This design was run with modified .lib files in place of the original ASAP7 PDK's. Gate delays, capacitances and power were changed (see the excerpt below), so these are not the results of the original ASAP7. The PDK's .lef, .gds and wire RC files are unchanged.

<file path="config.mk">
export PLATFORM = asap7
export DESIGN_NAME = nl2_cln_mst_wrsp_return
export DESIGN_NICKNAME = d
export VERILOG_FILES = /design/src/rtl/nl2_cln_mst_wrsp_return.sv
export SDC_FILE = /design/constraint.sdc
export NUM_CORES = 1
export LEC_CHECK = 0
export ABC_AREA = 1
export BUFFER_PORTS_ARGS = -buffer_cell BUFx2_ASAP7_75t_R
export CAP_MARGIN = 20
export CORE_UTILIZATION = 62
export CORNER = WC
export DETAILED_ROUTE_END_ITERATION = 7
export GPL_ROUTABILITY_DRIVEN = 0
export PLACE_DENSITY = 0.83
export SLEW_MARGIN = 20
export SYNTH_ARGS = -nofsm -noshare
export SYNTH_HDL_FRONTEND = slang
export SYNTH_SLANG_ARGS = --single-unit
export WC_NLDM_LIB_FILES = /design/modified/asap7sc7p5t_AO_RVT_SS_nldm_211120.lib /design/modified/asap7sc7p5t_INVBUF_RVT_SS_nldm_220122.lib /design/modified/asap7sc7p5t_OA_RVT_SS_nldm_211120.lib /design/modified/asap7sc7p5t_SIMPLE_RVT_SS_nldm_211120.lib /design/modified/asap7sc7p5t_SEQ_RVT_SS_nldm_220123.lib
</file>
<file path="constraint.sdc">
# times in ps, capacitances in fF
create_clock -name clk -period 475 [get_ports clk]
set_input_delay 23.75 -clock clk [delete_from_list [all_inputs] [get_ports clk]]
set_output_delay 23.75 -clock clk [all_outputs]
set_load 3 [all_outputs]
</file>
<file path="src/rtl/nl2_cln_mst_wrsp_return.sv">
// Routes master-port write responses back to the issuing TXC, merging the two halves of 4kB-split writes.
// Optional watchdog per entry: define NL2_CLN_WRSP_TIMEOUT_EN.
module nl2_cln_mst_wrsp_return #(
  parameter int unsigned NUM_TXC = 8,
  parameter int unsigned MST_ADR = 4,
  parameter int unsigned WRSP_W  = 2
`ifdef NL2_CLN_WRSP_TIMEOUT_EN
  ,parameter int unsigned TIMEOUT_W = 10
`endif
) (
  input  logic                        clk,
  input  logic                        rst_n,
  input  logic                        alloc_valid,
  input  logic [$clog2(NUM_TXC)-1:0]  alloc_txc,
  input  logic [MST_ADR-1:0]          alloc_id,
  input  logic                        alloc_split,
  output logic                        alloc_ready,
  input  logic                        wrsp_valid,
  output logic                        wrsp_accept,
  input  logic [MST_ADR-1:0]          wrsp_id,
  input  logic [WRSP_W-1:0]           wrsp_resp,
  output logic [NUM_TXC-1:0]          mst_wr_done,
  output logic [WRSP_W-1:0]           mst_wr_done_wrsp,
  output logic [MST_ADR-1:0]          mst_wr_done_id,
  output logic                        err_unexp,
  output logic [(2**MST_ADR)-1:0]     outstanding
);

  localparam int unsigned TXC_W   = $clog2(NUM_TXC);
  localparam int unsigned NUM_IDS = 2**MST_ADR;

  typedef enum logic [1:0] {
    E_IDLE       = 2'd0,
    E_WAIT_FIRST = 2'd1,
    E_WAIT_LAST  = 2'd2
  } ent_state_e;

  ent_state_e        st_q  [NUM_IDS];
  ent_state_e        st_d  [NUM_IDS];
  logic [TXC_W-1:0]  txc_q [NUM_IDS];
  logic [TXC_W-1:0]  txc_d [NUM_IDS];
  logic [WRSP_W-1:0] acc_q [NUM_IDS];
  logic [WRSP_W-1:0] acc_d [NUM_IDS];
`ifdef NL2_CLN_WRSP_TIMEOUT_EN
  logic [TIMEOUT_W-1:0] cnt_q [NUM_IDS];
  logic [TIMEOUT_W-1:0] cnt_d [NUM_IDS];
`endif

  logic              alloc_fire;
  logic              rsp_fire;
  logic [WRSP_W-1:0] rsp_merged;
  logic              rsp_last_c;
  logic              unexp_c;
  logic              to_valid;
  logic [MST_ADR-1:0] to_sel;
  logic              dlv_c;
  logic [MST_ADR-1:0] dlv_id;
  logic [TXC_W-1:0]  dlv_txc;
  logic [WRSP_W-1:0] dlv_resp;

  // Error is sticky across halves; exclusive-okay only if every half says so.
  function automatic logic [WRSP_W-1:0] merge_resp(input logic [WRSP_W-1:0] acc,
                                                   input logic [WRSP_W-1:0] rsp);
    logic [WRSP_W-1:0] m;
    m    = acc & rsp;
    m[0] = acc[0] | rsp[0];
    return m;
  endfunction

  assign alloc_ready = (st_q[alloc_id] == E_IDLE);
  assign alloc_fire  = alloc_valid & alloc_ready;
  assign rsp_fire    = wrsp_valid & wrsp_accept;

  always_comb begin
    for (int i = 0; i < NUM_IDS; i++) outstanding[i] = (st_q[i] != E_IDLE);
  end

  // State register for all entries
  always_ff @(posedge clk or negedge rst_n) begin
    if (!rst_n) begin
      for (int i = 0; i < NUM_IDS; i++) begin
        st_q[i]  <= E_IDLE;
        txc_q[i] <= '0;
        acc_q[i] <= '0;
`ifdef NL2_CLN_WRSP_TIMEOUT_EN
        cnt_q[i] <= '0;
`endif
      end
    end else begin
      for (int i = 0; i < NUM_IDS; i++) begin
        st_q[i]  <= st_d[i];
        txc_q[i] <= txc_d[i];
        acc_q[i] <= acc_d[i];
`ifdef NL2_CLN_WRSP_TIMEOUT_EN
        cnt_q[i] <= cnt_d[i];
`endif
      end
    end
  end

  // Output decode: response lookup, timeout arbitration, delivery select
  always_comb begin
    rsp_merged = merge_resp(acc_q[wrsp_id], wrsp_resp);
    rsp_last_c = rsp_fire && (st_q[wrsp_id] == E_WAIT_LAST);
    unexp_c    = rsp_fire && (st_q[wrsp_id] == E_IDLE);
    to_valid   = 1'b0;
    to_sel     = '0;
`ifdef NL2_CLN_WRSP_TIMEOUT_EN
    for (int i = NUM_IDS - 1; i >= 0; i--) begin
      if (st_q[i] != E_IDLE && cnt_q[i] == '1 &&
          !(rsp_fire && wrsp_id == MST_ADR'(i))) begin
        to_valid = 1'b1;
        to_sel   = MST_ADR'(i);
      end
    end
    // A real completion owns the done port this cycle; the timeout waits.
    if (rsp_last_c) to_valid = 1'b0;
`endif
    dlv_c    = rsp_last_c | to_valid;
    dlv_id   = rsp_last_c ? wrsp_id : to_sel;
    dlv_txc  = txc_q[dlv_id];
    dlv_resp = rsp_last_c ? rsp_merged : WRSP_W'(1);
  end

  // Per-entry next state
  always_comb begin
    for (int i = 0; i < NUM_IDS; i++) begin
      st_d[i]  = st_q[i];
      txc_d[i] = txc_q[i];
      acc_d[i] = acc_q[i];
`ifdef NL2_CLN_WRSP_TIMEOUT_EN
      cnt_d[i] = (st_q[i] != E_IDLE && cnt_q[i] != '1) ? cnt_q[i] + TIMEOUT_W'(1) : cnt_q[i];
`endif
      unique case (st_q[i])
        E_IDLE: begin
          if (alloc_fire && alloc_id == MST_ADR'(i)) begin
            st_d[i]  = alloc_split ? E_WAIT_FIRST : E_WAIT_LAST;
            txc_d[i] = alloc_txc;
            acc_d[i] = WRSP_W'(2);
`ifdef NL2_CLN_WRSP_TIMEOUT_EN
            cnt_d[i] = '0;
`endif
          end
        end
        E_WAIT_FIRST: begin
          if (rsp_fire && wrsp_id == MST_ADR'(i)) begin
            st_d[i]  = E_WAIT_LAST;
            acc_d[i] = rsp_merged;
`ifdef NL2_CLN_WRSP_TIMEOUT_EN
            cnt_d[i] = '0;
`endif
          end else if (to_valid && to_sel == MST_ADR'(i)) begin
            st_d[i] = E_IDLE;
          end
        end
        E_WAIT_LAST: begin
          if (rsp_fire && wrsp_id == MST_ADR'(i)) begin
            st_d[i] = E_IDLE;
          end else if (to_valid && to_sel == MST_ADR'(i)) begin
            st_d[i] = E_IDLE;
          end
        end
        default: st_d[i] = E_IDLE;
      endcase
    end
  end

  // Registered completion and status outputs
  always_ff @(posedge clk or negedge rst_n) begin
    if (!rst_n) begin
      wrsp_accept      <= 1'b0;
      err_unexp        <= 1'b0;
      mst_wr_done      <= '0;
      mst_wr_done_wrsp <= '0;
      mst_wr_done_id   <= '0;
    end else begin
      wrsp_accept <= 1'b1;
      err_unexp   <= unexp_c;
      mst_wr_done <= dlv_c ? (NUM_TXC'(1) << dlv_txc) : '0;
      if (dlv_c) begin
        mst_wr_done_wrsp <= dlv_resp;
        mst_wr_done_id   <= dlv_id;
      end
    end
  end

endmodule

</file>
<file path="asap7_excerpts/config.mk">
# From asap7/config.mk (excerpt)
# The design's config.mk overrides what is set with ?=.
export DONT_USE_CELLS          = *x1p*_ASAP7* *xp*_ASAP7*
export DONT_USE_CELLS          += SDF* ICG*
export IO_PLACER_H             ?= M4
export IO_PLACER_V             ?= M5
export PLACE_DENSITY ?= 0.60
export MIN_ROUTING_LAYER       ?= M2
export MIN_CLK_ROUTING_LAYER   ?= M4
export MAX_ROUTING_LAYER       ?= M7
</file>
<file path="asap7_excerpts/tech.lef">
# From asap7/lef/asap7_tech_1x_201209.lef (excerpt)
LAYER M2
  TYPE ROUTING ;
  DIRECTION HORIZONTAL ;
  WIDTH 0.018 ;
  PITCH 0.045 0.036 ;
END M2
LAYER M3
  TYPE ROUTING ;
  DIRECTION VERTICAL ;
  PITCH 0.036 ;
  WIDTH 0.018 ;
END M3
LAYER M4
  TYPE ROUTING ;
  DIRECTION HORIZONTAL ;
  PITCH 0.048 ;
  WIDTH 0.024 ;
END M4
LAYER M5
  TYPE ROUTING ;
  DIRECTION VERTICAL ;
  PITCH 0.048 ;
  WIDTH 0.024 ;
END M5
LAYER M6
  TYPE ROUTING ;
  DIRECTION HORIZONTAL ;
  PITCH 0.064 ;
  WIDTH 0.032 ;
END M6
LAYER M7
  TYPE ROUTING ;
  DIRECTION VERTICAL ;
  PITCH 0.064 ;
  WIDTH 0.032 ;
  TYPE ROUTING ;
  DIRECTION VERTICAL ;
END M7
# From asap7/lef/asap7sc7p5t_28_R_1x_220121a.lef (excerpt)
SITE asap7sc7p5t
  CLASS CORE ;
  SIZE 0.054 BY 0.270 ;
END asap7sc7p5t
</file>
<file path="asap7_excerpts/setRC.tcl">
# From asap7/setRC.tcl (excerpt)
# Resistance in kohm and capacitance in fF, per um of wire. Final timing uses extracted values instead.
set_layer_rc -layer M2 -resistance 4.62311E-02 -capacitance 1.84542E-01
set_layer_rc -layer M3 -resistance 3.63251E-02 -capacitance 1.53955E-01
set_layer_rc -layer M4 -resistance 2.03083E-02 -capacitance 1.89434E-01
set_layer_rc -layer M5 -resistance 1.93005E-02 -capacitance 1.71593E-01
set_layer_rc -layer M6 -resistance 1.18619E-02 -capacitance 1.76146E-01
set_layer_rc -layer M7 -resistance 1.25311E-02 -capacitance 1.47030E-01
set_wire_rc -signal -resistance 3.23151E-02 -capacitance 1.73323E-01
set_wire_rc -clock -resistance 5.13971E-02 -capacitance 1.44549E-01
</file>
<file path="asap7_excerpts/modified/cells.lib">
/* Modified .lib (not the original ASAP7 values) */
/* Excerpt of the modified library that the flow read. It holds, for a selection of cell families,
   the type with the most instances after synthesis (run 1). Some cells of the worst setup path
   after layout (run 1) are included. Some of that path's arcs have their delay table, with only the
   index points near the path's slews and loads. Where several tables fit an arc's edges, the
   slowest sets its delay; tables that set no delay on this path are left out. The other tables are
   samples, cut to their first index points. All files have the units and conditions of the first.
   Other cells, attributes and tables are omitted. */
/* /design/modified/asap7sc7p5t_AO_RVT_SS_nldm_211120.lib (modified) */
library (asap7sc7p5t_AO_RVT_SS_nldm_211120) {
  delay_model : table_lookup;
  capacitive_load_unit (1,ff);
  leakage_power_unit : "1pW";
  time_unit : "1ps";
  voltage_unit : "1V";
  input_threshold_pct_fall : 50;
  input_threshold_pct_rise : 50;
  nom_voltage : 0.63;
  output_threshold_pct_fall : 50;
  output_threshold_pct_rise : 50;
  slew_lower_threshold_pct_fall : 10;
  slew_lower_threshold_pct_rise : 10;
  slew_upper_threshold_pct_fall : 90;
  slew_upper_threshold_pct_rise : 90;
  lu_table_template (delay_template_7x7_x1) {
    variable_1 : input_net_transition;
    variable_2 : total_output_net_capacitance;
  }
  power_lut_template (power_template_7x7_x1) {
    variable_1 : input_transition_time;
    variable_2 : total_output_net_capacitance;
  }
  cell (AO21x1_ASAP7_75t_R) {
    area : 0.08748;
    leakage_power () {
      value : 1962.55;
    }
    pin (Y) {
      direction : output;
      function : "(A1 * A2) + (B)";
      internal_power () {
        related_pin : "B";
        when : "(!A1 * !A2)";
        rise_power (power_template_7x7_x1) {
          index_1 ("5, 10");
          index_2 ("0.72, 1.44, 2.88");
          values ( \
            "0.0619255, 0.063957, 0.0655095", \
            "0.0601318, 0.0622418, 0.063941" \
          );
        }
      }
    }
    pin (A1) {
      direction : input;
      capacitance : 0.632842;
    }
    pin (A2) {
      direction : input;
      capacitance : 0.64975;
    }
    pin (B) {
      direction : input;
      capacitance : 0.650843;
    }
  }
  cell (AO22x1_ASAP7_75t_R) {
    area : 0.13122;
    pin (Y) {
      direction : output;
      function : "(A1 * A2) + (B1 * B2)";
      timing () {
        related_pin : "A1";
        timing_sense : positive_unate;
        timing_type : combinational;
        when : "(A2 * !B1 * B2)";
        cell_fall (delay_template_7x7_x1) {
          index_1 ("20, 40");
          index_2 ("0.72, 1.44");
          values ( \
            "32.6188, 36.5729", \
            "36.5173, 40.4648" \
          );
        }
      }
    }
    pin (A1) {
      direction : input;
      capacitance : 0.42732;
    }
    pin (A2) {
      direction : input;
      capacitance : 0.468235;
    }
    pin (B1) {
      direction : input;
      capacitance : 0.454866;
    }
    pin (B2) {
      direction : input;
      capacitance : 0.486319;
    }
  }
}
/* /design/modified/asap7sc7p5t_INVBUF_RVT_SS_nldm_220122.lib (modified) */
library (asap7sc7p5t_INVBUF_RVT_SS_nldm_211120) {
  lu_table_template (delay_template_7x7_x1) {
    variable_1 : input_net_transition;
    variable_2 : total_output_net_capacitance;
  }
  cell (BUFx2_ASAP7_75t_R) {
    area : 0.0729;
    leakage_power () {
      value : 3734.08;
    }
    pin (Y) {
      direction : output;
      function : "A";
      timing () {
        related_pin : "A";
        timing_sense : positive_unate;
        timing_type : combinational;
        cell_rise (delay_template_7x7_x1) {
          index_1 ("5, 10, 20, 40");
          index_2 ("1.44, 2.88, 5.76");
          values ( \
            "28.3122, 34.4576, 45.6639", \
            "30.5129, 36.6857, 47.7767", \
            "34.6805, 40.7977, 52.0143", \
            "42.5743, 48.7152, 59.9423" \
          );
        }
      }
    }
    pin (A) {
      direction : input;
      capacitance : 0.633125;
    }
  }
  cell (INVx1_ASAP7_75t_R) {
    area : 0.04374;
    leakage_power () {
      value : 1591.11;
    }
    pin (Y) {
      direction : output;
      function : "!A";
      timing () {
        related_pin : "A";
        timing_sense : negative_unate;
        timing_type : combinational;
        cell_rise (delay_template_7x7_x1) {
          index_1 ("20, 40, 80");
          index_2 ("0.72, 1.44");
          values ( \
            "9.7344, 12.8184", \
            "12.9073, 17.1688", \
            "17.1071, 23.041" \
          );
        }
      }
    }
    pin (A) {
      direction : input;
      capacitance : 0.54404;
    }
  }
}
/* /design/modified/asap7sc7p5t_OA_RVT_SS_nldm_211120.lib (modified) */
library (asap7sc7p5t_OA_RVT_SS_nldm_211120) {
  lu_table_template (delay_template_7x7_x1) {
    variable_1 : input_net_transition;
    variable_2 : total_output_net_capacitance;
  }
  cell (OAI21x1_ASAP7_75t_R) {
    area : 0.11664;
    leakage_power () {
      value : 3150.2;
    }
    pin (Y) {
      direction : output;
      function : "(!A1 * !A2) + (!B)";
      timing () {
        related_pin : "A2";
        timing_sense : negative_unate;
        timing_type : combinational;
        cell_rise (delay_template_7x7_x1) {
          index_1 ("10, 20, 40");
          index_2 ("0.72, 1.44");
          values ( \
            "12.7712, 16.3766", \
            "14.7521, 18.3753", \
            "17.9525, 22.0499" \
          );
        }
      }
    }
    pin (A1) {
      direction : input;
      capacitance : 1.13106;
    }
    pin (A2) {
      direction : input;
      capacitance : 0.961804;
    }
    pin (B) {
      direction : input;
      capacitance : 1.28432;
    }
  }
}
/* /design/modified/asap7sc7p5t_SIMPLE_RVT_SS_nldm_211120.lib (modified) */
library (asap7sc7p5t_SIMPLE_RVT_SS_nldm_211120) {
  lu_table_template (delay_template_7x7_x1) {
    variable_1 : input_net_transition;
    variable_2 : total_output_net_capacitance;
  }
  power_lut_template (power_template_7x7_x1) {
    variable_1 : input_transition_time;
    variable_2 : total_output_net_capacitance;
  }
  cell (AND2x2_ASAP7_75t_R) {
    area : 0.08748;
    leakage_power () {
      value : 3003.75;
    }
    pin (Y) {
      direction : output;
      function : "(A * B)";
      internal_power () {
        related_pin : "B";
        rise_power (power_template_7x7_x1) {
          index_1 ("5, 10");
          index_2 ("1.44, 2.88, 5.76");
          values ( \
            "0.0791434, 0.0825919, 0.0856545", \
            "0.0781755, 0.0813954, 0.0845418" \
          );
        }
      }
    }
    pin (A) {
      direction : input;
      capacitance : 0.52357;
    }
    pin (B) {
      direction : input;
      capacitance : 0.573754;
    }
  }
  cell (AND4x1_ASAP7_75t_R) {
    area : 0.10206;
    pin (Y) {
      direction : output;
      function : "(A * B * C * D)";
      timing () {
        related_pin : "C";
        timing_sense : positive_unate;
        timing_type : combinational;
        cell_rise (delay_template_7x7_x1) {
          index_1 ("20, 40");
          index_2 ("1.44, 2.88, 5.76");
          values ( \
            "33.0534, 39.9711, 52.2991", \
            "35.4943, 42.3847, 54.7075" \
          );
        }
      }
    }
    pin (A) {
      direction : input;
      capacitance : 0.647081;
    }
    pin (B) {
      direction : input;
      capacitance : 0.597801;
    }
    pin (C) {
      direction : input;
      capacitance : 0.593552;
    }
    pin (D) {
      direction : input;
      capacitance : 0.615983;
    }
  }
  cell (NAND2x1_ASAP7_75t_R) {
    area : 0.08748;
    leakage_power () {
      value : 1183.08;
    }
    pin (Y) {
      direction : output;
      function : "(!A) + (!B)";
      timing () {
        related_pin : "A";
        timing_sense : negative_unate;
        timing_type : combinational;
        cell_rise (delay_template_7x7_x1) {
          index_1 ("5, 10, 20");
          index_2 ("0.72, 1.44");
          values ( \
            "17.3606, 22.8654", \
            "19.2676, 24.8196", \
            "23.3705, 28.8889" \
          );
        }
      }
    }
    pin (A) {
      direction : input;
      capacitance : 0.832409;
    }
    pin (B) {
      direction : input;
      capacitance : 0.832;
    }
  }
  cell (NOR2x1_ASAP7_75t_R) {
    area : 0.08748;
    leakage_power () {
      value : 1731.24;
    }
    pin (Y) {
      direction : output;
      function : "(!A * !B)";
      timing () {
        related_pin : "B";
        timing_sense : negative_unate;
        timing_type : combinational;
        cell_fall (delay_template_7x7_x1) {
          index_1 ("5, 10, 20");
          index_2 ("1.44, 2.88");
          values ( \
            "13.9223, 20.9734", \
            "15.5936, 22.746", \
            "19.281, 26.4083" \
          );
        }
      }
    }
    pin (A) {
      direction : input;
      capacitance : 1.07183;
    }
    pin (B) {
      direction : input;
      capacitance : 1.08945;
    }
  }
  cell (OR2x2_ASAP7_75t_R) {
    area : 0.08748;
    leakage_power () {
      value : 2549.81;
    }
    pin (Y) {
      direction : output;
      function : "(A) + (B)";
      timing () {
        related_pin : "A";
        timing_sense : positive_unate;
        timing_type : combinational;
        cell_rise (delay_template_7x7_x1) {
          index_1 ("5, 10, 20");
          index_2 ("1.44, 2.88");
          values ( \
            "19.3484, 23.2841", \
            "20.7451, 24.6771", \
            "23.3916, 27.3134" \
          );
        }
      }
    }
    pin (A) {
      direction : input;
      capacitance : 0.591292;
    }
    pin (B) {
      direction : input;
      capacitance : 0.608526;
    }
  }
  cell (TIEHIx1_ASAP7_75t_R) {
    area : 0.04374;
    leakage_power () {
      value : 1.88463;
    }
    pin (H) {
      direction : output;
      function : "1";
    }
  }
}
/* /design/modified/asap7sc7p5t_SEQ_RVT_SS_nldm_220123.lib (modified) */
library (asap7sc7p5t_SEQ_RVT_SS_nldm_220123) {
  lu_table_template (delay_template_7x7) {
    variable_1 : input_net_transition;
    variable_2 : total_output_net_capacitance;
  }
  power_lut_template (passive_power_template_7x1) {
    variable_1 : input_transition_time;
  }
  cell (DFFASRHQNx1_ASAP7_75t_R) {
    area : 0.37908;
    leakage_power () {
      value : 4845.31;
    }
    pin (QN) {
      direction : output;
      function : "IQN";
      timing () {
        related_pin : "CLK";
        timing_sense : non_unate;
        timing_type : rising_edge;
        cell_rise (delay_template_7x7) {
          index_1 ("20, 40");
          index_2 ("2.88, 5.76");
          values ( \
            "67.7193, 82.4465", \
            "72.2858, 87.0184" \
          );
        }
      }
    }
    pin (CLK) {
      direction : input;
      capacitance : 0.468701;
      internal_power () {
        when : "(!D * !RESETN * !SETN * !QN)";
        rise_power (passive_power_template_7x1) {
          index_1 ("5, 10");
          values ( \
            "0.123115, 0.122204" \
          );
        }
      }
    }
    pin (D) {
      direction : input;
      capacitance : 0.570036;
    }
    pin (RESETN) {
      direction : input;
      capacitance : 0.760347;
    }
    pin (SETN) {
      direction : input;
      capacitance : 1.10852;
    }
    ff (IQN,IQNN) {
      clear : "!SETN";
      clocked_on : "CLK";
      next_state : "!D";
      preset : "!RESETN";
    }
  }
}
</file>
The following results are with the modified .lib, not the original.
# After elaboration in Yosys (flattened, before gate mapping)
# Cells that the tools add are included.
# totals
reg_bits,128
output_inout_bits,33
elab_cells,436
# classes
magnitude_cmp,3
n_eq_ne,111
n_shift,1
n_mux,127
bitwise,7
n_reduce_logical,134
# ops
operator,count
$mux W2,87
$ne A2 B2 Y1 const B,48
$pmux W2 S3,16
$reduce_and A3 Y1,32
$eq A4 B4 Y1 const B,16
$pmux W2 S2,16
$reduce_bool A2 Y1,32
$logic_not A2 Y1,18
$eq A2 B2 Y1 const B,17
$logic_and A1 B1 Y1,34
$eq A2 B1 Y1 const B,16
$eq A4 B3 Y1 const B,8
$reduce_and A2 Y1,16
$bmux W2 S4,3
$eq A4 B2 Y1 const B,4
$ge A5 B5 Y1 const B,3
$not A4 Y5,3
$bmux W3 S4,1
$eq A4 B1 Y1 const B,2
$logic_not A4 Y1,2
$mux W8,1
$shl A1 B3 Y8 const A,1
$mux W3,2
$mux W4,1
other kinds (3),4

# Depth between registers and ports, before layout
# Gate-level depths: netlist (run 1).
# logic_depth
word_depth,13
mapped_depth,18
mapped_depth_nobuf,16

# Least setup slack after synthesis (run 1)
# No wires, ideal clock.
# synth_timing
path_type,register -> register
startpoint,register st_q[21] (netlist name)
endpoint,register acc_q[13] (netlist name)
setup_ps,23.7
arrival_ps,421.3
t_required_ps,451.3
setup_slack_ps,30.0
path_stages_with_launch,14
period_less_slack_ps,445.0
path_cell_list,DFFASRHQNx1 > AND2x2 > INVx1 > AO22x1 > OAI21x1 > AND4x1 > BUFx3 > AND3x1 > BUFx2 > AND3x1 > INVx1 > AND2x2 > AO21x1 > OAI21x1
# synth_via
elab_chain_cells,8
# synth_lines
element,line_no,text
"start, declared",38,ent_state_e st_q [NUM_IDS];
"start signal, assigned by index",91,st_q[i] <= st_d[i];
$bmux W2 S4,70,assign alloc_ready = (st_q[alloc_id] == E_IDLE);
$mux W2 (implied by the code) (2 in series),70,
$logic_not A2 Y1,70,
net alloc_ready,17,"output logic alloc_ready,"
$and A1 B1 Y1,71,assign alloc_fire = alloc_valid & alloc_ready;
$logic_and A1 B1 Y1,136,if (alloc_fire && alloc_id == MST_ADR'(i)) begin
$ne A2 B2 Y1 (no source line),n/a,
$reduce_and A3 Y1 (no source line),n/a,
"end signal, assigned by index",93,acc_q[i] <= acc_d[i];
"end, declared",42,logic [WRSP_W-1:0] acc_q [NUM_IDS];
# The timed path passes the listed nets, and every way through them passes these cells. The select of a mux whose other input is x is not followed.
# A chain may end at the register's enable or synchronous reset.

# Worst setup path in the final report (run 1)
# layout_timing
startpoint,register st_q[13] (netlist name)
endpoint,register st_q[14] (netlist name)
# layout_via
elab_chain_cells,8
# layout_lines
element,line_no
$bmux W2 S4,70
$mux W2 (implied by the code) (2 in series),70
$logic_not A2 Y1,70
$and A1 B1 Y1,71
$logic_and A1 B1 Y1,136
$ne A2 B2 Y1 (no source line),n/a
$reduce_and A3 Y1 (no source line),n/a
# Every way passes these cells. The select of a mux whose other input is x is not followed.

# The excerpt's cells in the synthesized netlist (run 1)
# synth_cell_usage
cell_type,count,total_area_um2
INVx1,171,7.480
AND2x2,148,12.947
AO21x1,130,11.372
DFFASRHQNx1,128,48.522
OAI21x1,73,8.515
NOR2x1,61,5.336
AND4x1,24,2.449
NAND2x1,21,1.837
OR2x2,20,1.750
AO22x1,19,2.493
BUFx2,18,1.312
TIEHIx1,1,0.044
types not in the excerpt (18),161,18.371
all cells,975,122.428

# Worst setup path after layout (run 1), arc by arc
# Loads are pin plus wire capacitance. Wire resistance can move a delay away from a plain table lookup.
# layout_launch
path_type,register -> register
launch_clk_at_ps,161.6
# layout_path_arcs
cell_type,arc,edges,input_wire_delay_ps,input_transition_ps,load_fF,arc_delay_ps,out_arrival_ps
DFFASRHQNx1,CLK->QN,rise->rise,0.0,29.3,5.02,80.4,242.1
AND2x2,A->Y,rise->rise,0.4,62.6,1.24,25.6,268.1
INVx1,A->Y,rise->fall,0.1,11.4,3.88,16.4,284.5
AO22x1,A1->Y,fall->fall,0.2,28.0,1.10,36.2,321.0
OAI21x1,A2->Y,fall->rise,0.1,16.6,0.91,15.0,336.1
AND4x1,C->Y,rise->rise,0.1,20.1,4.42,46.3,382.6
AND3x1,A->Y,rise->rise,0.4,47.9,1.80,33.0,416.0
BUFx2,A->Y,rise->rise,0.1,22.5,5.45,51.5,467.6
AND2x2,B->Y,rise->rise,0.2,53.1,1.99,27.9,495.7
NOR2x1,B->Y,rise->fall,0.2,14.7,2.87,24.2,520.2
INVx1,A->Y,fall->rise,0.2,40.1,1.21,15.8,536.2
AO32x1,B2->Y,rise->rise,0.1,18.3,0.82,28.8,565.1
BUFx2,A->Y,rise->rise,0.1,17.5,0.71,30.5,595.7
# layout_path_end
arrival_ps,595.8
t_required_ps,610.9
setup_slack_ps,15.1

The following results are with the modified .lib, not the original.
==> impl_metrics.tcl, run 1 <==
set metrics [dict create \
    status "finished clean" \
    fin_crit_sh_pct 96.8 \
    start_util_pct 63.6 \
    power_mw 1.13 \
    fp.dieW_um 16.1 \
    syn_area_um2 122 \
    synth_seq_area_share_pct 39.6 \
    synthAdderAreaFrac_pct 0 \
    cp_data_arrival_time_ps 596 \
    seqPwrFrac_pct 27.8 \
    routed_wl_mm 2.68 \
    multi_input_area_um2 62.2 \
    dieArea_um2 258 \
    critical_path_class "register to register" \
    grt_max_degree 56 \
    p_int_uw 587 \
    combinationalPowerShare_pct 47.9 \
    synth.distinct_cells 30 \
    avgSynthCellArea_um2 0.126 \
    rsz0062_at_grt "true" \
    clock_skew_ps 11.5 \
    sw_frac_of_total_pct 47.8 \
    place_inst 1244 \
    grt_pass1_vias 8626 \
    cts_buffers 17 \
    postPlaceCellArea_um2 134 \
    cp-end-kind "register" \
    portBuffers 50 \
    hold_viol 0 \
    wl_per_cell_um 2.00 \
    clk_latency_ps 163 \
    stdcell_area_um2 145 \
    layout_common_cells "INVx1 (174), AND2x2 (148), AO21x1 (130), TIEHIx1 (129), DFFASRHQNx1 (128)" \
    clk_pin_slew_ps 29 \
    synth-simple-area-share_pct 24.1 \
    drcViolationCount 0 \
    cp-start-kind "register" \
    synth-compound-area-share_pct 26.8 \
    vdd_drop_max_mv 3.20 \
    core_area_um2 193 \
    postRouteAntennaNets 0 \
    htreeDepth 4 \
    grt_pass1_wl_mm 4.27 \
    r2r_end "st_q[14]" \
    maxSlewHeadroom_pct 38.7 \
    fin_nets 1244 \
    grt_use_total_pct 13.0 \
    io-pin-count 51 \
    setup_viol 0 \
    finalSetupTns_ps 0 \
    clkPwrFrac_pct 24.3 \
    p_sw_uw 538 \
    ff_latch_area_um2 48.5 \
    holdCritPathClass "input pin to asynchronous set/reset pin" \
    fin_hold_ws_ps 1.20 \
    r2r_start "st_q[13]" \
    viasPerCell 6.95 \
    power_density_nw_per_um2 7780 \
    tritoncts "built" \
    synth_comb_area_leader "compound AO/OA/AOI/OAI gates" \
    max-clock-path-buffers 2 \
    r2r_cells 12 \
    reg2reg_setup_slack_ps 15 \
    slew_viol_final 0 \
    num-fill-cells 978 \
    p_leak_nw 2310 \
    syn_to_final_growth_pct 18.3 \
    fin_crit_ps 460 \
    worst_pin_slew_ps 196 \
    synthCells 975 \
    dpl.hpwl_mm 1.99 \
    final_layout_size_suffix_gt1_share_pct 30.8 \
    synth.ff_latch_count 128 \
    drtPass1Iterations 4 \
    vias 9319 \
    drtIter0Drc 236 \
    instances_no_fill 1341 \
    required_ps 611 \
    rows 51 \
    synth_xor_area_share_pct 0 \
    numClockSinks 128 \
    die_h_um 16.1 \
    drv_cap 0 \
    grt_overflow 0 \
    diodes 0 \
    path_max_fanout 7 \
    fmax_mhz 2170 \
    yosys_warnings 1 \
    layout_commonest_cell "INVx1" \
    clockRootBuffer "BUFx4" \
]
==> registers in the layout, summed over array words and instances (netlist names) <==
register          count
txc_q                48
wrsp_accept           1
mst_wr_done_id        4
mst_wr_done           8
acc_q                32
st_q                 32
err_unexp             1
mst_wr_done_wrsp      2
==> critical path, cell delays in order, from the launching register on <==
cell and delay [ps]:
DFFASRHQNx1 80, AND2x2 26, INVx1 16, AO22x1 36
OAI21x1 15, AND4x1 46, AND3x1 33, BUFx2 51
AND2x2 28, NOR2x1 24, INVx1 16, AO32x1 29
BUFx2 31
==> per-layer routing <==
| layer | track usage (%) | routed length, um | vias up |
|---|---|---|---|
| M2 | 27.1 | 821 | 4995 |
| M6 | 0 | 0 | 0 |
| M3 | 28.5 | 1430 | 684 |
| M4 | 3.83 | 325 | 97 |
| M7 | 0 | 0 | - |
| M1 | - | - | 3543 |
| M5 | 3.47 | 103 | 0 |
==> through the flow <==
stage	setup slack, ps	util, %
after CTS	9.16	74.7
after detailed placement	21.5	69.4
after floorplan	30.0	-
after global routing	0.0948	75.2
final	15.1	75.2
after global placement	26.8	69.4
==> power by group through the flow <==
stage                     sequential [mW]  clock (mW)  combinational, mW
after global routing                0.319       0.283              0.569
after global placement              0.319           0              0.503
after CTS                           0.317       0.274              0.521
after floorplan                     0.301           0              0.429
final                               0.313       0.274              0.540
after detailed placement            0.319           0              0.511
==> repair_timing <==
item	4_1_cts	5_1_grt
setup endpoints to repair	0	4
endpoints found under the hold margin	182	3
setup buffers	0	12
hold buffers	52	1
==> cell usage after synthesis (all sizes together) <==
| master | n | area, um2 |
|---|---|---|
| AOI211 | 1 | 0.175 |
| AOI22 | 3 | 0.437 |
| AO221 | 6 | 0.875 |
| TIEHI | 1 | 0.0437 |
| AO32 | 2 | 0.233 |
| OA21 | 30 | 3.06 |
| AO22 | 19 | 2.49 |
| AO21 | 130 | 11.4 |
| NAND2 | 23 | 2.13 |
| AND2 | 153 | 13.7 |
| NOR2 | 61 | 5.34 |
| AND3 | 43 | 4.11 |
| OAI21 | 73 | 8.51 |
| OAI22 | 5 | 0.729 |
| DFFASRHQN | 128 | 48.5 |
| AND4 | 24 | 2.45 |
| INV | 177 | 7.92 |
| OR2 | 20 | 1.75 |
| AOI21 | 42 | 4.90 |
| BUF | 34 | 3.70 |
==> final cells by class <==
type	count	area share, %
Clock buffer	22	3.49
Tap cell	102	2.05
Clock inverter	10	0.886
Multi-Input combinational cell	635	43.0
Inverter	177	5.47
Tie cell	129	3.90
Timing Repair Buffer	138	7.74
Sequential cell	128	33.5
==> worst max path at each step <==
stage                     slack, ps  startpoint  depth (start not counted)              to
final                            15    st_q[13]                         12        st_q[14]
after global routing           0.09    st_q[21]                          6     alloc_ready
after CTS                         9     st_q[1]                          6     alloc_ready
after detailed placement         21  wrsp_id[1]                         16  mst_wr_done[6]
after global placement           27  wrsp_id[1]                         16  mst_wr_done[6]
after floorplan                  30    st_q[21]                         13       acc_q[13]
==> kinds of logic (layout without fill, tap and decap cells) <==
kind of cell | count (synthesis) | in the layout
and+or+nand+nor | 324 | 324
AOI/OAI and AO/OA | 311 | 311
buffers and inverters | 211 | 347
DFF | 128 | 128
other | 1 | 129
No activity file was read; power rests on OpenSTA's default activity.
==> inputs of run 2 (changes only) <==
- RECOVER_POWER: not set -> 25
The following results are with the modified .lib, not the original.
==> impl_metrics.tcl, run 2 (synthesized netlist as in run 1, its figures left out) <==
set metrics [dict create \
    vias 9297 \
    power_mw 1.13 \
    gr-max-usage-layer "M3" \
    cp.buffers_inverters 4 \
    violations "slew limit" \
    holdCritPathClass "input pin to register" \
    layout_commonest_cell "INVx1" \
    dp_slack_ps 21.5 \
    fp.dieW_um 16.1 \
    m4_length_um 324 \
    m2_usage_pct 27.1 \
    syn_to_final_growth_pct 18.1 \
    max-clock-path-buffers 2 \
    htreeDepth 4 \
    drtIter0Drc 226 \
    p_sw_uw 539 \
    multi_input_area_um2 62.2 \
    rows 51 \
    use_m4_pct 3.83 \
    combinationalPowerShare_pct 47.9 \
    critical_path.slowest_cell "DFFASRHQNx1" \
    grt_max_degree 56 \
    fin_hold_ws_ps 4.20 \
    fin_ws_ps 14.6 \
    dieArea_um2 258 \
    vdd_drop_max_mv 3.20 \
    critPathMaxStageDelay_ps 80 \
    clock_skew_ps 11.6 \
    slew_viol_final 106 \
    reg.largest.list "txc_q x48, acc_q x32, st_q x32" \
    routed_wl_mm 2.69 \
    power_density_nw_per_um2 7800 \
    fin_util_pct 75.0 \
    drtPass1Iterations 4 \
    dpl.hpwl_mm 1.99 \
    seqPwrFrac_pct 27.8 \
    hold_viol 0 \
    place_inst 1244 \
    grt_use_total_pct 13.0 \
    postRouteAntennaNets 0 \
    die_h_um 16.1 \
    stdcell_area_um2 145 \
    grt_pass1_wl_mm 4.27 \
    final_layout_size_suffix_gt1_share_pct 30.8 \
    ff_latch_area_um2 48.5 \
    p_leak_nw 2290 \
    drt-m2-wl_um 823 \
    fin_crit_sh_pct 96.9 \
    cts_buffers 17 \
    setup_viol 0 \
    io-pin-count 51 \
    numClockSinks 128 \
    p_int_uw 586 \
    critical_path_class "register to register" \
    clockRootBuffer "BUFx4" \
    path_max_fanout 7 \
    core_area_um2 193 \
    layout_common_cells "INVx1 (174), AND2x2 (148), AO21x1 (130), TIEHIx1 (129), DFFASRHQNx1 (128)" \
    clk_latency_ps 163 \
    fmax_mhz 2170 \
    start_util_pct 63.6 \
    maxSlewHeadroom_pct -50.9 \
    instances_no_fill 1341 \
    grt_overflow 0 \
    drv_cap 0 \
    clkPwrFrac_pct 24.3 \
    dr_wl_m3_mm 1.44 \
    clk_pin_slew_ps 30 \
    tritoncts "built" \
    sw_frac_of_total_pct 47.8 \
    largest_register_ffs 48 \
    viasPerCell 6.93 \
    diodes 0 \
    wl_per_cell_um 2.00 \
    fin_crit_ps 460 \
    fin_nets 1244 \
    cp-start-kind "register" \
    drcViolationCount 0 \
    cp_top_family "simple AND/OR/NAND/NOR gates" \
    grt_pass1_vias 8626 \
    rsz0062_at_grt "true" \
    worstPathCellList "AND2x2, INVx1, AO22x1, OAI21x1, AND4x1, AND3x1, BUFx2, AND2x2, NOR2x1, INVx1, AO32x1, BUFx2" \
    grtUsagem3_pct 28.5 \
    required_ps 611 \
    postPlaceCellArea_um2 134 \
    cp-end-kind "register" \
    cp_data_arrival_time_ps 597 \
    status "finished, violations left" \
    finalSetupTns_ps 0 \
    portBuffers 50 \
    worst_pin_slew_ps 483 \
    num-fill-cells 981 \
    regMostFlops "txc_q" \
]
## run 2: cell types whose count changed in the layout (fill, tap and decap cells not counted)
cell	before	now
BUFx8	2	1
BUFx2	119	123
BUFx6f	11	10
BUFx10	18	17
BUFx3	5	4
## run 2: layout make-up
cell class,count,share of cell area [%]
tie cells,129,3.90
well taps,102,2.06
multi-input cells,635,43.1
clock buffers,22,3.50
flip-flops and latches,128,33.6
inverters,177,5.48
clock inverters,10,0.888
repair buffers,138,7.54
## run 2: repair_timing
action	in CTS	in global routing
hold endpoints to repair	182	3
hold buffers	52	1
setup endpoints to repair	0	4
setup buffers	0	12
## run 2: final timing paths
| path | start | end | slack (ps) | depth (start not counted) |
|---|---|---|---|---|
| setup / recovery | st_q[13] | st_q[14] | 15 | 12 |
| hold / removal | alloc_valid | txc_q[0] | 4 | 6 |
| setup reg to reg | st_q[13] | st_q[14] | 15 | 12 |
| hold reg to reg | acc_q[3] | acc_q[3] | 54 | 1 |
| max in group asynchronous | rst_n | txc_q[11] | 228 | 6 |
| min in group asynchronous | rst_n | txc_q[19] | 51 | 5 |
## run 2: power by group through the flow
stage | clock, mW | combinational, mW | sequential [mW]
3_3_place_gp | 0 | 0.503 | 0.319
3_5_place_dp | 0 | 0.511 | 0.319
6_report | 0.274 | 0.540 | 0.314
5_1_grt | 0.283 | 0.569 | 0.319
2_1_floorplan | 0 | 0.429 | 0.301
4_1_cts | 0.274 | 0.521 | 0.317
## run 2: layer usage
metal	up-vias	part of all wire [%]
M1	3543	-
M6	0	0
M3	667	53
M7	-	0
M4	92	12
M2	4995	31
M5	0	3.8
## run 2: tightest hold or removal path, stage by stage
cell,delay [ps]
BUFx2,27
BUFx2,33
BUFx2,39
AND3x1,23
AND3x1,16
AO21x1,20
